[config.mk]
export PLATFORM = ihp-sg13g2
export DESIGN_NAME = bus_dest_regs_flat
export DESIGN_NICKNAME = d
export VERILOG_FILES = /design/src/rtl/bus_dest_regs_if.sv /design/src/rtl/bus_dest_regs.sv /design/src/flat_wrapper.sv
export SDC_FILE = /design/constraint.sdc
export NUM_CORES = 1
export LEC_CHECK = 0
export BUFFER_PORTS_ARGS = -buffer_cell sg13g2_buf_2
export CORE_MARGIN = 20
export CORE_UTILIZATION = 54
export CTS_CLUSTER_SIZE = 7
export DETAILED_ROUTE_END_ITERATION = 8
export GPL_TIMING_DRIVEN = 0
export PLACE_DENSITY = 0.82
export SYNTH_ARGS = -nofsm -noshare
export SYNTH_HDL_FRONTEND = slang
export SYNTH_SLANG_ARGS = --single-unit
[constraint.sdc]
create_clock -name clock -period 1.55 [get_ports clock]
set_clock_uncertainty 0.05 [all_clocks]
set_input_delay 0.2325 -clock clock [delete_from_list [all_inputs] [get_ports clock]]
set_output_delay 0.2325 -clock clock [all_outputs]
set_load 0.02 [all_outputs]
[src/rtl/bus_dest_regs_if.sv]
// Bus-side signal bundle for bus_dest_regs: the bus value and destination controls in, every stored register out.
// BAout exists only when BUS_DEST_R0_BA_EN is defined.
interface bus_dest_regs_if #(
   parameter int WIDTH = 32
);
   logic [WIDTH-1:0] BusMuxOut;
   logic [4:0]       dest_sel;
   logic             load;
   logic             IncPC;
`ifdef BUS_DEST_R0_BA_EN
   logic             BAout;
`endif
   logic [WIDTH-1:0] BusMuxIn_R0,  BusMuxIn_R1,  BusMuxIn_R2,  BusMuxIn_R3;
   logic [WIDTH-1:0] BusMuxIn_R4,  BusMuxIn_R5,  BusMuxIn_R6,  BusMuxIn_R7;
   logic [WIDTH-1:0] BusMuxIn_R8,  BusMuxIn_R9,  BusMuxIn_R10, BusMuxIn_R11;
   logic [WIDTH-1:0] BusMuxIn_R12, BusMuxIn_R13, BusMuxIn_R14, BusMuxIn_R15;
   logic [WIDTH-1:0] BusMuxIn_HI,  BusMuxIn_LO,  BusMuxIn_PC;
   logic             illegal_dest;

   modport master (
      output BusMuxOut, dest_sel, load, IncPC,
`ifdef BUS_DEST_R0_BA_EN
      output BAout,
`endif
      input  BusMuxIn_R0, BusMuxIn_R1, BusMuxIn_R2, BusMuxIn_R3,
             BusMuxIn_R4, BusMuxIn_R5, BusMuxIn_R6, BusMuxIn_R7,
             BusMuxIn_R8, BusMuxIn_R9, BusMuxIn_R10, BusMuxIn_R11,
             BusMuxIn_R12, BusMuxIn_R13, BusMuxIn_R14, BusMuxIn_R15,
             BusMuxIn_HI, BusMuxIn_LO, BusMuxIn_PC, illegal_dest
   );

   modport slave (
      input  BusMuxOut, dest_sel, load, IncPC,
`ifdef BUS_DEST_R0_BA_EN
      input  BAout,
`endif
      output BusMuxIn_R0, BusMuxIn_R1, BusMuxIn_R2, BusMuxIn_R3,
             BusMuxIn_R4, BusMuxIn_R5, BusMuxIn_R6, BusMuxIn_R7,
             BusMuxIn_R8, BusMuxIn_R9, BusMuxIn_R10, BusMuxIn_R11,
             BusMuxIn_R12, BusMuxIn_R13, BusMuxIn_R14, BusMuxIn_R15,
             BusMuxIn_HI, BusMuxIn_LO, BusMuxIn_PC, illegal_dest
   );
endinterface

[src/rtl/bus_dest_regs.sv]
// Load side of the datapath bus: R0-R15, HI, LO and PC, each driven back out as a bus mux source.
// Optional BUS_DEST_R0_BA_EN adds BAout, which forces the R0 source to zero without touching stored R0.
module bus_dest_regs #(
   parameter int               WIDTH    = 32,
   parameter logic [WIDTH-1:0] PC_RESET = '0,
   parameter logic [WIDTH-1:0] PC_STEP  = 1
) (
   input logic            clock,
   input logic            clear,
   bus_dest_regs_if.slave bus
);
   localparam logic [4:0] SEL_HI = 5'd16;
   localparam logic [4:0] SEL_LO = 5'd17;
   localparam logic [4:0] SEL_PC = 5'd20;

   logic [WIDTH-1:0] gpr [16];
   logic [WIDTH-1:0] hi_reg, lo_reg, pc_reg;
   logic             illegal_reg;
   logic             wr_gpr, wr_hi, wr_lo, wr_pc, bad_dest;

   // Codes 0-15 map onto the general registers; anything not owned here raises the sticky flag.
   always_comb begin
      wr_gpr   = bus.load && !bus.dest_sel[4];
      wr_hi    = bus.load && (bus.dest_sel == SEL_HI);
      wr_lo    = bus.load && (bus.dest_sel == SEL_LO);
      wr_pc    = bus.load && (bus.dest_sel == SEL_PC);
      bad_dest = bus.load && !(wr_gpr || wr_hi || wr_lo || wr_pc);
   end

   always_ff @(posedge clock) begin
      if (clear) begin
         for (int i = 0; i < 16; i++) gpr[i] <= '0;
         hi_reg      <= '0;
         lo_reg      <= '0;
         pc_reg      <= PC_RESET;
         illegal_reg <= 1'b0;
      end else begin
         if (wr_gpr) gpr[bus.dest_sel[3:0]] <= bus.BusMuxOut;
         if (wr_hi)  hi_reg <= bus.BusMuxOut;
         if (wr_lo)  lo_reg <= bus.BusMuxOut;
         // A bus load into PC takes priority; the increment for that cycle is dropped.
         if (wr_pc)          pc_reg <= bus.BusMuxOut;
         else if (bus.IncPC) pc_reg <= pc_reg + PC_STEP;
         if (bad_dest) illegal_reg <= 1'b1;
      end
   end

`ifdef BUS_DEST_R0_BA_EN
   assign bus.BusMuxIn_R0 = bus.BAout ? '0 : gpr[0];
`else
   assign bus.BusMuxIn_R0 = gpr[0];
`endif
   assign bus.BusMuxIn_R1  = gpr[1];
   assign bus.BusMuxIn_R2  = gpr[2];
   assign bus.BusMuxIn_R3  = gpr[3];
   assign bus.BusMuxIn_R4  = gpr[4];
   assign bus.BusMuxIn_R5  = gpr[5];
   assign bus.BusMuxIn_R6  = gpr[6];
   assign bus.BusMuxIn_R7  = gpr[7];
   assign bus.BusMuxIn_R8  = gpr[8];
   assign bus.BusMuxIn_R9  = gpr[9];
   assign bus.BusMuxIn_R10 = gpr[10];
   assign bus.BusMuxIn_R11 = gpr[11];
   assign bus.BusMuxIn_R12 = gpr[12];
   assign bus.BusMuxIn_R13 = gpr[13];
   assign bus.BusMuxIn_R14 = gpr[14];
   assign bus.BusMuxIn_R15 = gpr[15];
   assign bus.BusMuxIn_HI  = hi_reg;
   assign bus.BusMuxIn_LO  = lo_reg;
   assign bus.BusMuxIn_PC  = pc_reg;
   assign bus.illegal_dest = illegal_reg;
endmodule

[src/flat_wrapper.sv]
// flat-port wrapper written by rule: the top's interface ports become plain ports
module bus_dest_regs_flat 
#(
   parameter int               WIDTH    = 32,
   parameter logic [WIDTH-1:0] PC_RESET = '0,
   parameter logic [WIDTH-1:0] PC_STEP  = 1
)
  (clock, clear, bus_BusMuxOut, bus_dest_sel, bus_load, bus_IncPC, bus_BusMuxIn_R0, bus_BusMuxIn_R1, bus_BusMuxIn_R2, bus_BusMuxIn_R3, bus_BusMuxIn_R4, bus_BusMuxIn_R5, bus_BusMuxIn_R6, bus_BusMuxIn_R7, bus_BusMuxIn_R8, bus_BusMuxIn_R9, bus_BusMuxIn_R10, bus_BusMuxIn_R11, bus_BusMuxIn_R12, bus_BusMuxIn_R13, bus_BusMuxIn_R14, bus_BusMuxIn_R15, bus_BusMuxIn_HI, bus_BusMuxIn_LO, bus_BusMuxIn_PC, bus_illegal_dest);
  bus_dest_regs_if #(.WIDTH(WIDTH)) bus_i ();
  input logic clock;
  input logic clear;
  input wire logic [$bits(bus_i.BusMuxOut)-1:0] bus_BusMuxOut;
  input wire logic [$bits(bus_i.dest_sel)-1:0] bus_dest_sel;
  input wire logic [$bits(bus_i.load)-1:0] bus_load;
  input wire logic [$bits(bus_i.IncPC)-1:0] bus_IncPC;
  output wire logic [$bits(bus_i.BusMuxIn_R0)-1:0] bus_BusMuxIn_R0;
  output wire logic [$bits(bus_i.BusMuxIn_R1)-1:0] bus_BusMuxIn_R1;
  output wire logic [$bits(bus_i.BusMuxIn_R2)-1:0] bus_BusMuxIn_R2;
  output wire logic [$bits(bus_i.BusMuxIn_R3)-1:0] bus_BusMuxIn_R3;
  output wire logic [$bits(bus_i.BusMuxIn_R4)-1:0] bus_BusMuxIn_R4;
  output wire logic [$bits(bus_i.BusMuxIn_R5)-1:0] bus_BusMuxIn_R5;
  output wire logic [$bits(bus_i.BusMuxIn_R6)-1:0] bus_BusMuxIn_R6;
  output wire logic [$bits(bus_i.BusMuxIn_R7)-1:0] bus_BusMuxIn_R7;
  output wire logic [$bits(bus_i.BusMuxIn_R8)-1:0] bus_BusMuxIn_R8;
  output wire logic [$bits(bus_i.BusMuxIn_R9)-1:0] bus_BusMuxIn_R9;
  output wire logic [$bits(bus_i.BusMuxIn_R10)-1:0] bus_BusMuxIn_R10;
  output wire logic [$bits(bus_i.BusMuxIn_R11)-1:0] bus_BusMuxIn_R11;
  output wire logic [$bits(bus_i.BusMuxIn_R12)-1:0] bus_BusMuxIn_R12;
  output wire logic [$bits(bus_i.BusMuxIn_R13)-1:0] bus_BusMuxIn_R13;
  output wire logic [$bits(bus_i.BusMuxIn_R14)-1:0] bus_BusMuxIn_R14;
  output wire logic [$bits(bus_i.BusMuxIn_R15)-1:0] bus_BusMuxIn_R15;
  output wire logic [$bits(bus_i.BusMuxIn_HI)-1:0] bus_BusMuxIn_HI;
  output wire logic [$bits(bus_i.BusMuxIn_LO)-1:0] bus_BusMuxIn_LO;
  output wire logic [$bits(bus_i.BusMuxIn_PC)-1:0] bus_BusMuxIn_PC;
  output wire logic [$bits(bus_i.illegal_dest)-1:0] bus_illegal_dest;
  assign bus_i.BusMuxOut = bus_BusMuxOut;
  assign bus_i.dest_sel = bus_dest_sel;
  assign bus_i.load = bus_load;
  assign bus_i.IncPC = bus_IncPC;
  assign bus_BusMuxIn_R0 = bus_i.BusMuxIn_R0;
  assign bus_BusMuxIn_R1 = bus_i.BusMuxIn_R1;
  assign bus_BusMuxIn_R2 = bus_i.BusMuxIn_R2;
  assign bus_BusMuxIn_R3 = bus_i.BusMuxIn_R3;
  assign bus_BusMuxIn_R4 = bus_i.BusMuxIn_R4;
  assign bus_BusMuxIn_R5 = bus_i.BusMuxIn_R5;
  assign bus_BusMuxIn_R6 = bus_i.BusMuxIn_R6;
  assign bus_BusMuxIn_R7 = bus_i.BusMuxIn_R7;
  assign bus_BusMuxIn_R8 = bus_i.BusMuxIn_R8;
  assign bus_BusMuxIn_R9 = bus_i.BusMuxIn_R9;
  assign bus_BusMuxIn_R10 = bus_i.BusMuxIn_R10;
  assign bus_BusMuxIn_R11 = bus_i.BusMuxIn_R11;
  assign bus_BusMuxIn_R12 = bus_i.BusMuxIn_R12;
  assign bus_BusMuxIn_R13 = bus_i.BusMuxIn_R13;
  assign bus_BusMuxIn_R14 = bus_i.BusMuxIn_R14;
  assign bus_BusMuxIn_R15 = bus_i.BusMuxIn_R15;
  assign bus_BusMuxIn_HI = bus_i.BusMuxIn_HI;
  assign bus_BusMuxIn_LO = bus_i.BusMuxIn_LO;
  assign bus_BusMuxIn_PC = bus_i.BusMuxIn_PC;
  assign bus_illegal_dest = bus_i.illegal_dest;
  bus_dest_regs #(.WIDTH(WIDTH), .PC_RESET(PC_RESET), .PC_STEP(PC_STEP)) u_core (.clock(clock), .clear(clear), .bus(bus_i));
endmodule
; ---- Word-level counts from Yosys, hierarchy flattened
; Memories as Yosys holds them, arrays and structs flattened.
; Cells that the tools add are included.
[totals]
reg_bits = 97
mem_bits_rw = 512
inputBits = 41
out_inout_bits = 609
wordCells = 31
n_memories = 1
[classes]
add_sub_neg = 1
eq_ne = 3
muxes = 10
reduce_logical = 12
[mem_list]
columns = name, depth, word_bits, read_ports, rd_ports_with_merged_regs, wr, line_no
row1 = u_core.gpr, 16, 32, 16, 0, 16, bus_dest_regs.sv:16  ; logic [WIDTH-1:0] gpr [16];
[op_table]
columns = operator, count
row1 = $mux 32, 3
row2 = $add 32x1->32 const B, 1
row3 = $reduce_or 32->1, 1
row4 = $eq 5x5->1 const B, 3
row5 = $mux 1, 6
row6 = $logic_and 1x1->1, 5
row7 = $mux 4, 1
row8 = $logic_or 1x1->1, 3
row9 = $logic_not 1->1, 2
row10 = $reduce_bool 2->1, 1

; ---- Logic depth before layout (Yosys ltp)
; Gate-level depths: netlist of run 1.
[logic_depth]
depth_word = 7
mapped_depth = 9
depth_no_buf = 5

; ---- Worst setup path after synthesis of run 1
; Ideal clock, no wire load.
[synth_timing]
path_kind = flip-flop to flip-flop
startpoint = reg u_core.pc_reg[0] (netlist: u_core.bus.BusMuxIn_PC[0])
endpoint = reg u_core.pc_reg[28] (netlist: u_core.bus.BusMuxIn_PC[28])
arrival_time_ns = 1.247
required_time_ns = 1.372
slack_ns = 0.125
path_stages_with_launch = 10
path_buffers = 4
cell_sequence = dfrbpq_1 > buf_4 > nand4_1 > buf_4 > or4_1 > buf_8 > buf_16 > nor4_2 > xnor2_1 > a21oi_1
[synth_via]
elab_chain_len = 3
[synth_lines]
columns = element, line_no
row1 = "start, declared", bus_dest_regs.sv:17  ; logic [WIDTH-1:0] hi_reg, lo_reg, pc_reg;
row2 = "start signal, assigned", bus_dest_regs.sv:42  ; if (wr_pc) pc_reg <= bus.BusMuxOut;
row3 = "start signal, assigned", bus_dest_regs.sv:43  ; else if (bus.IncPC) pc_reg <= pc_reg + PC_STEP;
row4 = $add 32x1->32, bus_dest_regs.sv:43
row5 = $mux 32, bus_dest_regs.sv:43
row6 = $mux 32, bus_dest_regs.sv:42
; Every way passes these cells. The select of a mux whose other input is x is not followed.
; A chain may end at the register's enable or synchronous reset.

==> flow_summary_export.csv, run 1 <==
group,metric,value,unit
cts,cts_root_buf,"buf_16",
global_routing,overflow,0,
setup_path,critPathBufInv,9,
placement,pre_cts_slack,-0.822,ns
global_routing,grt_pass1_vias,24761,
cts,tritoncts,"built",
power,pwr-share-clk,40.8,%
status,status,"complete, but fails checks",
layout,synthToLayoutAreaGrowth,35.2,%
setup_path,start_kind,"primary input",
power,power.total,38400,uW
cts,cts_inserted_buffers,104,
timing,post-route-period-util,99.1,%
logic_synthesis,syn_avg_cell_area,17.1,sq um
global_routing,track_usage,17.1,%
setup_path,worstSetupPathType,"in2reg",
power,swShare,16.0,%
layout,n_antenna_cell,0,
timing,fin_crit,1.54,ns
logic_synthesis,netlist_area,48700,sq um
logic_synthesis,synth.distinct_cells,30,
power,p_leak,1.89,uW
layout,drive_gt1_share,21.2,%
timing,worst_slack,0.0145,ns
setup_path,path_cells,"buf_2 -> inv_1 -> buf_2 -> buf_2 -> and4_1 -> buf_2 -> and2_1 -> buf_4 -> buf_2 -> buf_2 -> buf_1 -> o21ai_1",
logic_synthesis,ys_seq_area_share,61.3,%
power,internal-power,32300,uW
timing,fin_hold_ws,0.0716,ns
drt,vias,25996,
drt,wirelength,158000,um
drt,drtAntennaViolNets,0,
placement,dpl.hpwl,124000,um
setup_path,path_delay_family,"buffers and inverters",
drt,drt_iter0_drc,2158,
power,max-vdd-ir-drop,30500,uV
layout,fin_area,65900,sq um
die,dieArea,116000,sq um
power,p_per_area,584,nW/um^2
timing,final-setup-viol-count,0,
status,violations,"fanout limit",
cts,cts.clk_slew.worst_paths,0.02,ns
timing,slew_headroom,78.4,%
logic_synthesis,yosysWarningCount,1,
cts,cts_buffer_depth,3,
setup_path,worstPathArrival,1.70,ns
placement,routabilityCongestion,0.592,
drt,drc_errors,0,
worst_hold_path,hold_class,"in2reg",
timing,max_freq,651,MHz
die,rows,78,
placement,placed_area,60600,sq um
die,die_h,340,um
timing,drv_fanout,1,
drt,drtPass1Iterations,5,
timing,tns,0,ns
global_routing,grt_pass1_wl,218000,um
die,die_w,340,um
drt,avgRoutedWirePerCell,35.6,um
drt,vias_per_cell,5.85,
power,seqPwrFrac,56.0,%
global_routing,antenna_found_initial,0,
die,io_pins,650,
power,switchingPower,6170,uW
logic_synthesis,ys_ff_latch,609,
cts,hold_buffers,0,
power,combPwrFrac,3.2,%
cts,clock-sinks,609,
layout,nNetsFinal,4479,
setup_path,cp_max_fo,8,
setup_path,crit_top_cell,"buf_2",
placement,numPortBuffers,610,
run,cap_violations,0,
setup_path,cpMaxStageDelayCell,"buf_1",
die,taps,0,
timing,slew_violations,0,
timing,hold_viol_final,0,
cts,cts_max_level,4,
global_routing,grt_max_degree,17,
timing,worst_slew_pin_slew,0.542,ns
cts,clock_latency,0.35,ns
die,coreArea,88500,sq um
setup_path,worstPathRequired,1.72,ns
setup_path,critPathMaxStageDelay,0.24,ns
die,initial_core_util,55.1,%
setup_path,cp-end-kind,"flop",
logic_synthesis,syn_inst,2845,
## cells by family after synthesis
| group | count (synthesis) | share of synthesized area (%) |
|---|---|---|
| flip-flops | 609 | 61.3 |
| other | 1 | 0.0149 |
| AO/OA/AOI/OAI | 625 | 11.7 |
| buffers and inverters | 310 | 6.45 |
| XOR/XNOR | 31 | 0.924 |
| AND/OR/NAND/NOR | 1269 | 19.7 |
## stage by stage
stage,std cells,utilization (%)
floorplan,3453,-
global placement,4063,66.3
detailed placement,4328,68.5
CTS,4443,74.3
global route,4445,74.5
finish,4445,74.5
## cell type report
type | count | area [sq um]
fill | 3793 | 22600
buffer | 301 | 3080
sequential | 609 | 29800
multi-input combinational | 1925 | 15700
timing repair buffer | 881 | 7610
clock buffer | 113 | 5130
tie | 609 | 4420
inverter | 7 | 38.1
## per-layer routing
layer / routed length [um] / global-route usage (%) / share of wire (%) / vias up
Metal5: 312 / 0 / 0.20 / -
Metal4: 12800 / 2.08 / 8.1 / 40
Metal3: 71100 / 27.8 / 45 / 1304
Metal2: 73900 / 40.1 / 47 / 12390
Metal1: - / - / - / 12262
## state kept, by name, summed over array words and instances (netlist names)
| name | count |
|---|---|
| u_core.gpr | 512 |
| u_core.bus.BusMuxIn_HI | 32 |
| u_core.bus.illegal_dest | 1 |
| u_core.bus.BusMuxIn_PC | 32 |
| u_core.bus.BusMuxIn_LO | 32 |
## final timing paths
kind                              start                    endpoint  slack, ns  depth (start not counted)
max                               clear            u_core.gpr[8][5]       0.01                         12
min                   bus_BusMuxOut[27]  u_core.bus.BusMuxIn_HI[27]       0.07                          3
max reg2reg   u_core.bus.BusMuxIn_PC[8]  u_core.bus.BusMuxIn_PC[28]       0.06                          9
min reg2reg  u_core.bus.BusMuxIn_LO[30]  u_core.bus.BusMuxIn_LO[30]       0.24                          2
## synthesized netlist by cell type
| master | count | share of area, % |
|---|---|---|
| buf_8 | 11 | 0.53 |
| nor2b_2 | 1 | 0.026 |
| a21oi_2 | 1 | 0.030 |
| a21o_1 | 1 | 0.026 |
| nand4_1 | 12 | 0.27 |
| nand3_1 | 12 | 0.22 |
| buf_1 | 154 | 2.3 |
| dfrbpq_1 | 609 | 61 |
| nand2b_1 | 2 | 0.037 |
| nor4_2 | 8 | 0.36 |
| inv_1 | 7 | 0.078 |
| xor2_1 | 7 | 0.21 |
| nor3_2 | 7 | 0.23 |
| and2_1 | 4 | 0.075 |
| nor2_2 | 1 | 0.022 |
| tiehi | 1 | 0.015 |
| o21ai_1 | 536 | 10 |
| nand2_1 | 1162 | 17 |
| and3_1 | 1 | 0.026 |
| or4_1 | 2 | 0.060 |
| buf_16 | 1 | 0.093 |
| nor4_1 | 2 | 0.045 |
| nor2_1 | 29 | 0.43 |
| xnor2_1 | 24 | 0.72 |
| nor3_1 | 11 | 0.20 |
| a21oi_1 | 87 | 1.6 |
| nor2b_1 | 7 | 0.13 |
| and4_1 | 8 | 0.24 |
| buf_4 | 80 | 2.4 |
| buf_2 | 57 | 1.1 |
## worst reg2reg max path: cells and delay by family (launching register included)
family | cells | stage delay (ns)
buf+inv | 4 | 0.35
compound gates | 1 | 0.09
simple gates | 3 | 0.54
xor+xnor | 1 | 0.14
flops | 1 | 0.20
## power groups by stage
stage | combinational (uW) | sequential [uW] | clock (uW)
after floorplan | 522 | 21700 | 0
after global placement | 1050 | 21700 | 0
after detailed placement | 1180 | 21700 | 0
after CTS | 1190 | 21500 | 15600
after global routing | 1340 | 21500 | 16200
final | 1240 | 21500 | 15700
## cell usage in the layout (no fill, tap or decap), drive strengths merged
cell,n
nand2,1162
nand4,12
and2,4
o21ai,536
dfrbpq,609
buf,1295
xor2,7
nor2,30
and4,8
nor2b,8
nor4,10
nor3,18
or4,2
nand2b,2
a21o,1
xnor2,24
inv,7
a21oi,88
and3,1
tiehi,609
nand3,12
## what timing repair did
item                       CTS  global route
setup endpoints to repair  294           222
pin swaps                    3             7
resized for setup           16            43
setup buffers                2             4
Note: power is estimated with default switching activity, not from simulation.
==> run 2, diff against run 1 <==
--- a/config.mk
+++ b/config.mk
@@ -12,6 +12,7 @@
 export DETAILED_ROUTE_END_ITERATION = 8
 export GPL_TIMING_DRIVEN = 0
 export PLACE_DENSITY = 0.82
+export RECOVER_POWER = 100
 export SYNTH_ARGS = -nofsm -noshare
 export SYNTH_HDL_FRONTEND = slang
 export SYNTH_SLANG_ARGS = --single-unit
==> run 2 against run 1 <==
Net effect:
- the run still ends with fanout limit unresolved
- worst setup slack worse by 0.012 ns
- cell area decreased by 1.7%
- die area unchanged
- count of clock-buffer cells in the layout unchanged
- first-iteration DRC count rose by 7.3%
- maximum frequency fell by 0.81%
- sequential power is essentially flat
- flip-flop and latch count stayed put
- clock power about the same
- register-to-register slack barely moved
- utilization fell by 1.3 points
- final cell count unchanged
==> flow_summary_export.csv, run 2 (synthesized netlist as in run 1, its figures left out) <==
group,metric,value,unit
setup_path,cp_max_fo,8,
drt,avgRoutedWirePerCell,35.5,um
timing,max_freq,646,MHz
setup_path,path_cells,"buf_2 -> inv_1 -> buf_2 -> buf_2 -> and4_1 -> buf_2 -> and2_1 -> buf_4 -> buf_2 -> buf_2 -> buf_1 -> o21ai_1",
layout,drive_gt1_share,7.24,%
drt,drt_iter0_drc,2315,
die,initial_core_util,55.1,%
layout,final_cell_mix,"nand2_1, buf_1, tiehi",
global_routing,overflow,0,
die,rows,78,
layout,nNetsFinal,4479,
drt,vias,25933,
setup_path,worstPathRequired,1.72,ns
global_routing,grt_pass1_vias,24761,
worst_hold_path,hold_class,"in2reg",
layout,top_register,"u_core.gpr",
layout,largest_reg_flops,512,
setup_path,rr_startpoint,"u_core.bus.BusMuxIn_PC[8]",
global_routing,grt_pass1_wl,218000,um
placement,dpl.hpwl,124000,um
timing,drv_fanout,1,
cts,clock_latency,0.35,ns
layout,n_antenna_cell,0,
cts,tritoncts,"built",
timing,slew_headroom,79.3,%
timing,hold_viol_final,0,
die,io_pins,650,
global_routing,grt_max_degree,17,
timing,worst_slew_pin_slew,0.518,ns
status,status,"complete, but fails checks",
timing,post-route-period-util,99.9,%
layout,final_core_util,73.2,%
worst_hold_path,min_from,"bus_BusMuxOut[27]",
setup_path,start_kind,"primary input",
die,coreArea,88500,sq um
run,cap_violations,0,
setup_path,path_delay_family,"buffers and inverters",
drt,drtPass1Iterations,5,
timing,slew_violations,0,
cts,cts_max_level,4,
global_routing,track_usage,17.1,%
cts,hold_buffers,0,
timing,worst_slack,0.00198,ns
timing,final-setup-viol-count,0,
drt,drtAntennaViolNets,0,
die,die_w,340,um
setup_path,worstPathArrival,1.72,ns
power,p_per_area,593,nW/um^2
setup_path,cp-end-kind,"flop",
setup_path,crit_top_cell,"buf_2",
die,taps,0,
die,die_h,340,um
drt,wirelength,158000,um
cts,cts_root_buf,"buf_16",
setup_path,critPathMaxStageDelay,0.24,ns
drt,drc_errors,0,
cts,cts_inserted_buffers,104,
die,dieArea,116000,sq um
layout,final_common_cell,"nand2_1",
placement,numPortBuffers,610,
placement,routabilityCongestion,0.592,
placement,dpl.cell_count,4328,
setup_path,cpMaxStageDelayCell,"buf_1",
timing,tns,0,ns
global_routing,antenna_found_initial,0,
layout,stdcell_count,4445,
power,max-vdd-ir-drop,35400,uV
layout,synthToLayoutAreaGrowth,32.9,%
cts,cts_buffer_depth,3,
status,violations,"fanout limit",
setup_path,crit_start,"clear",
drt,vias_per_cell,5.83,
cts,cts.clk_slew.worst_paths,0.02,ns
setup_path,critPathBufInv,9,
timing,fin_crit,1.55,ns
setup_path,worstSetupPathType,"in2reg",
power,p_leak,1.86,uW
cts,clock-sinks,609,
placement,pre_cts_slack,-0.822,ns
run 2: cell types whose count changed in the layout (fill, tap and decap cells not counted), sizes merged:
cell,before,now
buf,1295,1294
dlygate4sd2,0,1
run 2: through the flow:
step	hold slack, ns	power (uW)	cell area [sq um]
final	0.0683	38400	64700
after global routing	0.00326	39000	64700
after CTS	0.00859	38300	65800
after detailed placement	0.239	22900	60600
after global placement	0.235	22700	58600
after floorplan	0.286	22200	53100
run 2: what timing repair did:
item                                    in CTS  in global routing
setup buffers                                2                  4
endpoints found under the setup margin     294                222
pin swaps                                    3                  7
gates resized for setup                     16                 43
run 2: layout make-up:
cell class / instances / area, sq um
flip-flops and latches: 609 / 29800
fillers: 4153 / 23700
tie cells: 609 / 4420
inverters: 7 / 38.1
clock buffers: 113 / 5130
repair buffers: 881 / 6510
multi-input cells: 1925 / 15700
plain buffers: 301 / 3060
run 2: tightest hold or removal path, delay by kind of cell:
family          cells  cell delay [ns]
buf+inv             1             0.09
compound gates      1             0.05
simple gates        1             0.05
run 2: final timing paths:
| check | slack (ns) | end | cells after the start |
|---|---|---|---|
| worst max register to register | 0.05 | u_core.bus.BusMuxIn_PC[28] | 9 |
| worst min-delay path | 0.07 | u_core.bus.BusMuxIn_HI[27] | 3 |
| worst max-delay path | 0.002 | u_core.gpr[8][5] | 12 |
| worst min register to register | 0.24 | u_core.gpr[9][12] | 2 |
run 2: metal layers:
layer   global-route usage [%]  vias to the layer above  routed length (um)
Metal5                       0                        -                 229
Metal4                    2.08                       25               12900
Metal3                    27.8                     1306               71000
Metal2                    40.1                    12348               73500
Metal1                       -                    12254                   -
run 2: power breakdown:
group          internal (uW)  switching [uW]
combinational            224             990
clock                  10600            5100
sequential             21500            47.5
total                  32200            6140
==> run 3, diff against run 2 <==
--- a/config.mk
+++ b/config.mk
@@ -7,11 +7,11 @@
 export LEC_CHECK = 0
 export BUFFER_PORTS_ARGS = -buffer_cell sg13g2_buf_2
 export CORE_MARGIN = 20
-export CORE_UTILIZATION = 54
+export CORE_UTILIZATION = 45
 export CTS_CLUSTER_SIZE = 7
 export DETAILED_ROUTE_END_ITERATION = 8
 export GPL_TIMING_DRIVEN = 0
-export PLACE_DENSITY = 0.82
+export PLACE_DENSITY = 0.7
 export RECOVER_POWER = 100
 export SYNTH_ARGS = -nofsm -noshare
 export SYNTH_HDL_FRONTEND = slang
==> run 3 against run 2 <==
Net effect:
- the run still ends with fanout limit unresolved
- critical path depth rose by 1
- sequential power barely moved
- worst hold slack got worse by 0.0018 ns
- combinational power barely moved
- count of clock-buffer cells in the layout did not move
- register-to-register slack improved by 0.04 ns
==> flow_summary_export.csv, run 3 (synthesized netlist as in run 1, its figures left out) <==
group,metric,value,unit
layout,fill_cells,5860,
drt,dr_wl_metal4,11200,um
timing,worst_slack,0.0200,ns
drt,wirelength,164000,um
setup_path,cpMaxStageDelayCell,"nor3_1",
global_routing,track_usage,15.2,%
die,io_pins,650,
global_routing,grt_pass1_vias,24510,
cts,tritoncts,"built",
drt,drtAntennaViolNets,0,
timing,drv_fanout,1,
timing,final-setup-viol-count,0,
cts,cts.clk_slew.worst_paths,0.02,ns
drt,vias_per_cell,5.69,
power,p_per_area,595,nW/um^2
timing,max_freq,654,MHz
placement,routabilityCongestion,0.616,
setup_path,worstPathArrival,1.69,ns
setup_path,worstSetupPathType,"in2reg",
layout,fin_area,64700,sq um
power,p_leak,2.95,uW
setup_path,crit_top_cell,"buf_2",
layout,synthToLayoutAreaGrowth,32.8,%
placement,numPortBuffers,610,
status,violations,"fanout limit",
global_routing,grt_max_degree,17,
die,initial_core_util,45.6,%
global_routing,globalRoutemetal4Util,1.16,%
setup_path,cp_max_fo,8,
timing,post-route-period-util,98.7,%
layout,final_cell_mix,"nand2_1, buf_1, tiehi",
global_routing,metal2_usage,35.3,%
drt,vias,25297,
layout,largest_reg_flops,512,
cts,clock-sinks,609,
global_routing,top_usage_layer,"Metal2",
placement,pre_cts_slack,-0.835,ns
cts,cts_buffer_depth,3,
setup_path,worstPathRequired,1.71,ns
timing,worst_slew_pin_slew,0.513,ns
die,coreArea,107000,sq um
worst_hold_path,hold_class,"in2reg",
cts,cts_root_buf,"buf_16",
power,power.total,38500,uW
timing,slew_violations,0,
drt,drc_errors,0,
placement,dpl.hpwl,132000,um
timing,slew_headroom,79.5,%
run,cap_violations,0,
drt,avgRoutedWirePerCell,36.9,um
layout,stdcell_count,4448,
global_routing,antenna_found_initial,0,
drt,drtPass1Iterations,5,
layout,final_common_cell,"nand2_1",
drt,drt_iter0_drc,1781,
status,status,"complete, but fails checks",
setup_path,start_kind,"primary input",
cts,cts_inserted_buffers,104,
drt,route.metal3.wl,76600,um
layout,drive_gt1_share,6.65,%
power,max-vdd-ir-drop,35200,uV
layout,n_antenna_cell,0,
placement,dpl.cell_count,4328,
die,dieArea,136000,sq um
placement,placed_area,60600,sq um
global_routing,grt.metal3_usage,25.4,%
die,die_w,369,um
global_routing,overflow,0,
global_routing,grt_pass1_wl,224000,um
layout,nNetsFinal,4482,
timing,hold_viol_final,0,
die,rows,86,
setup_path,cp-end-kind,"flop",
setup_path,critPathMaxStageDelay,0.19,ns
setup_path,path_cells,"buf_2 -> inv_1 -> buf_2 -> buf_4 -> nand3_1 -> buf_2 -> nor3_1 -> buf_8 -> buf_4 -> buf_8 -> buf_1 -> nand2_1 -> o21ai_1",
drt,drt-metal2-wl,75800,um
layout,top_register,"u_core.gpr",
cts,cts_max_level,4,
die,taps,0,
timing,fin_crit,1.53,ns
die,die_h,369,um
cts,clock_latency,0.34,ns
timing,tns,0,ns
[run 3: stage by stage]
stage / utilization (%) / hold WS (ns)
final: 60.5 / 0.0664
after global routing: 60.5 / 0.00581
after CTS: 61.6 / 0.000712
after detailed placement: 56.7 / 0.239
after global placement: 54.9 / 0.235
after floorplan: - / 0.286
[run 3: cell type report]
| class | instances | area, sq um | share of cell area, % |
|---|---|---|---|
| repair buffers | 882 | 6530 | 10.1 |
| plain buffers | 303 | 3020 | 4.66 |
| inverters | 7 | 38.1 | 0.0589 |
| flip-flops and latches | 609 | 29800 | 46.1 |
| tie cells | 609 | 4420 | 6.83 |
| clock buffers | 113 | 5130 | 7.92 |
| multi-input cells | 1925 | 15700 | 24.3 |
[run 3: final timing paths]
check / from / to / slack (ns) / depth (start not counted)
worst min-delay path: bus_BusMuxOut[23] / u_core.bus.BusMuxIn_LO[23] / 0.07 / 3
worst min register to register: u_core.bus.BusMuxIn_LO[23] / u_core.bus.BusMuxIn_LO[23] / 0.24 / 2
worst max register to register: u_core.bus.BusMuxIn_PC[8] / u_core.bus.BusMuxIn_PC[28] / 0.09 / 9
worst max-delay path: clear / u_core.gpr[4][21] / 0.02 / 13
[run 3: per-layer routing]
layer   vias to the layer above  share of wire (%)
Metal5                        -               0.23
Metal4                       26                6.8
Metal3                     1036                 47
Metal2                    11983                 46
Metal1                    12252                  -
[run 3: critical path, delay by kind of cell]
kind / cells / cell delay, ns
buffers and inverters: 9 / 1.01
and+or+nand+nor: 3 / 0.38
AOI/OAI and AO/OA: 1 / 0.07
[run 3: power breakdown]
| part | internal (uW) | switching (uW) |
|---|---|---|
| Combinational | 229 | 1010 |
| Sequential | 21500 | 48.7 |
| Clock | 10600 | 5150 |
[run 3: what timing repair did]
item | in CTS | in global routing
pin swaps | 3 | 5
resized for setup | 24 | 20
hold buffers | 1 | 1
hold endpoints to repair | 2 | 1
setup buffers | 3 | 2
endpoints found under the setup margin | 368 | 213
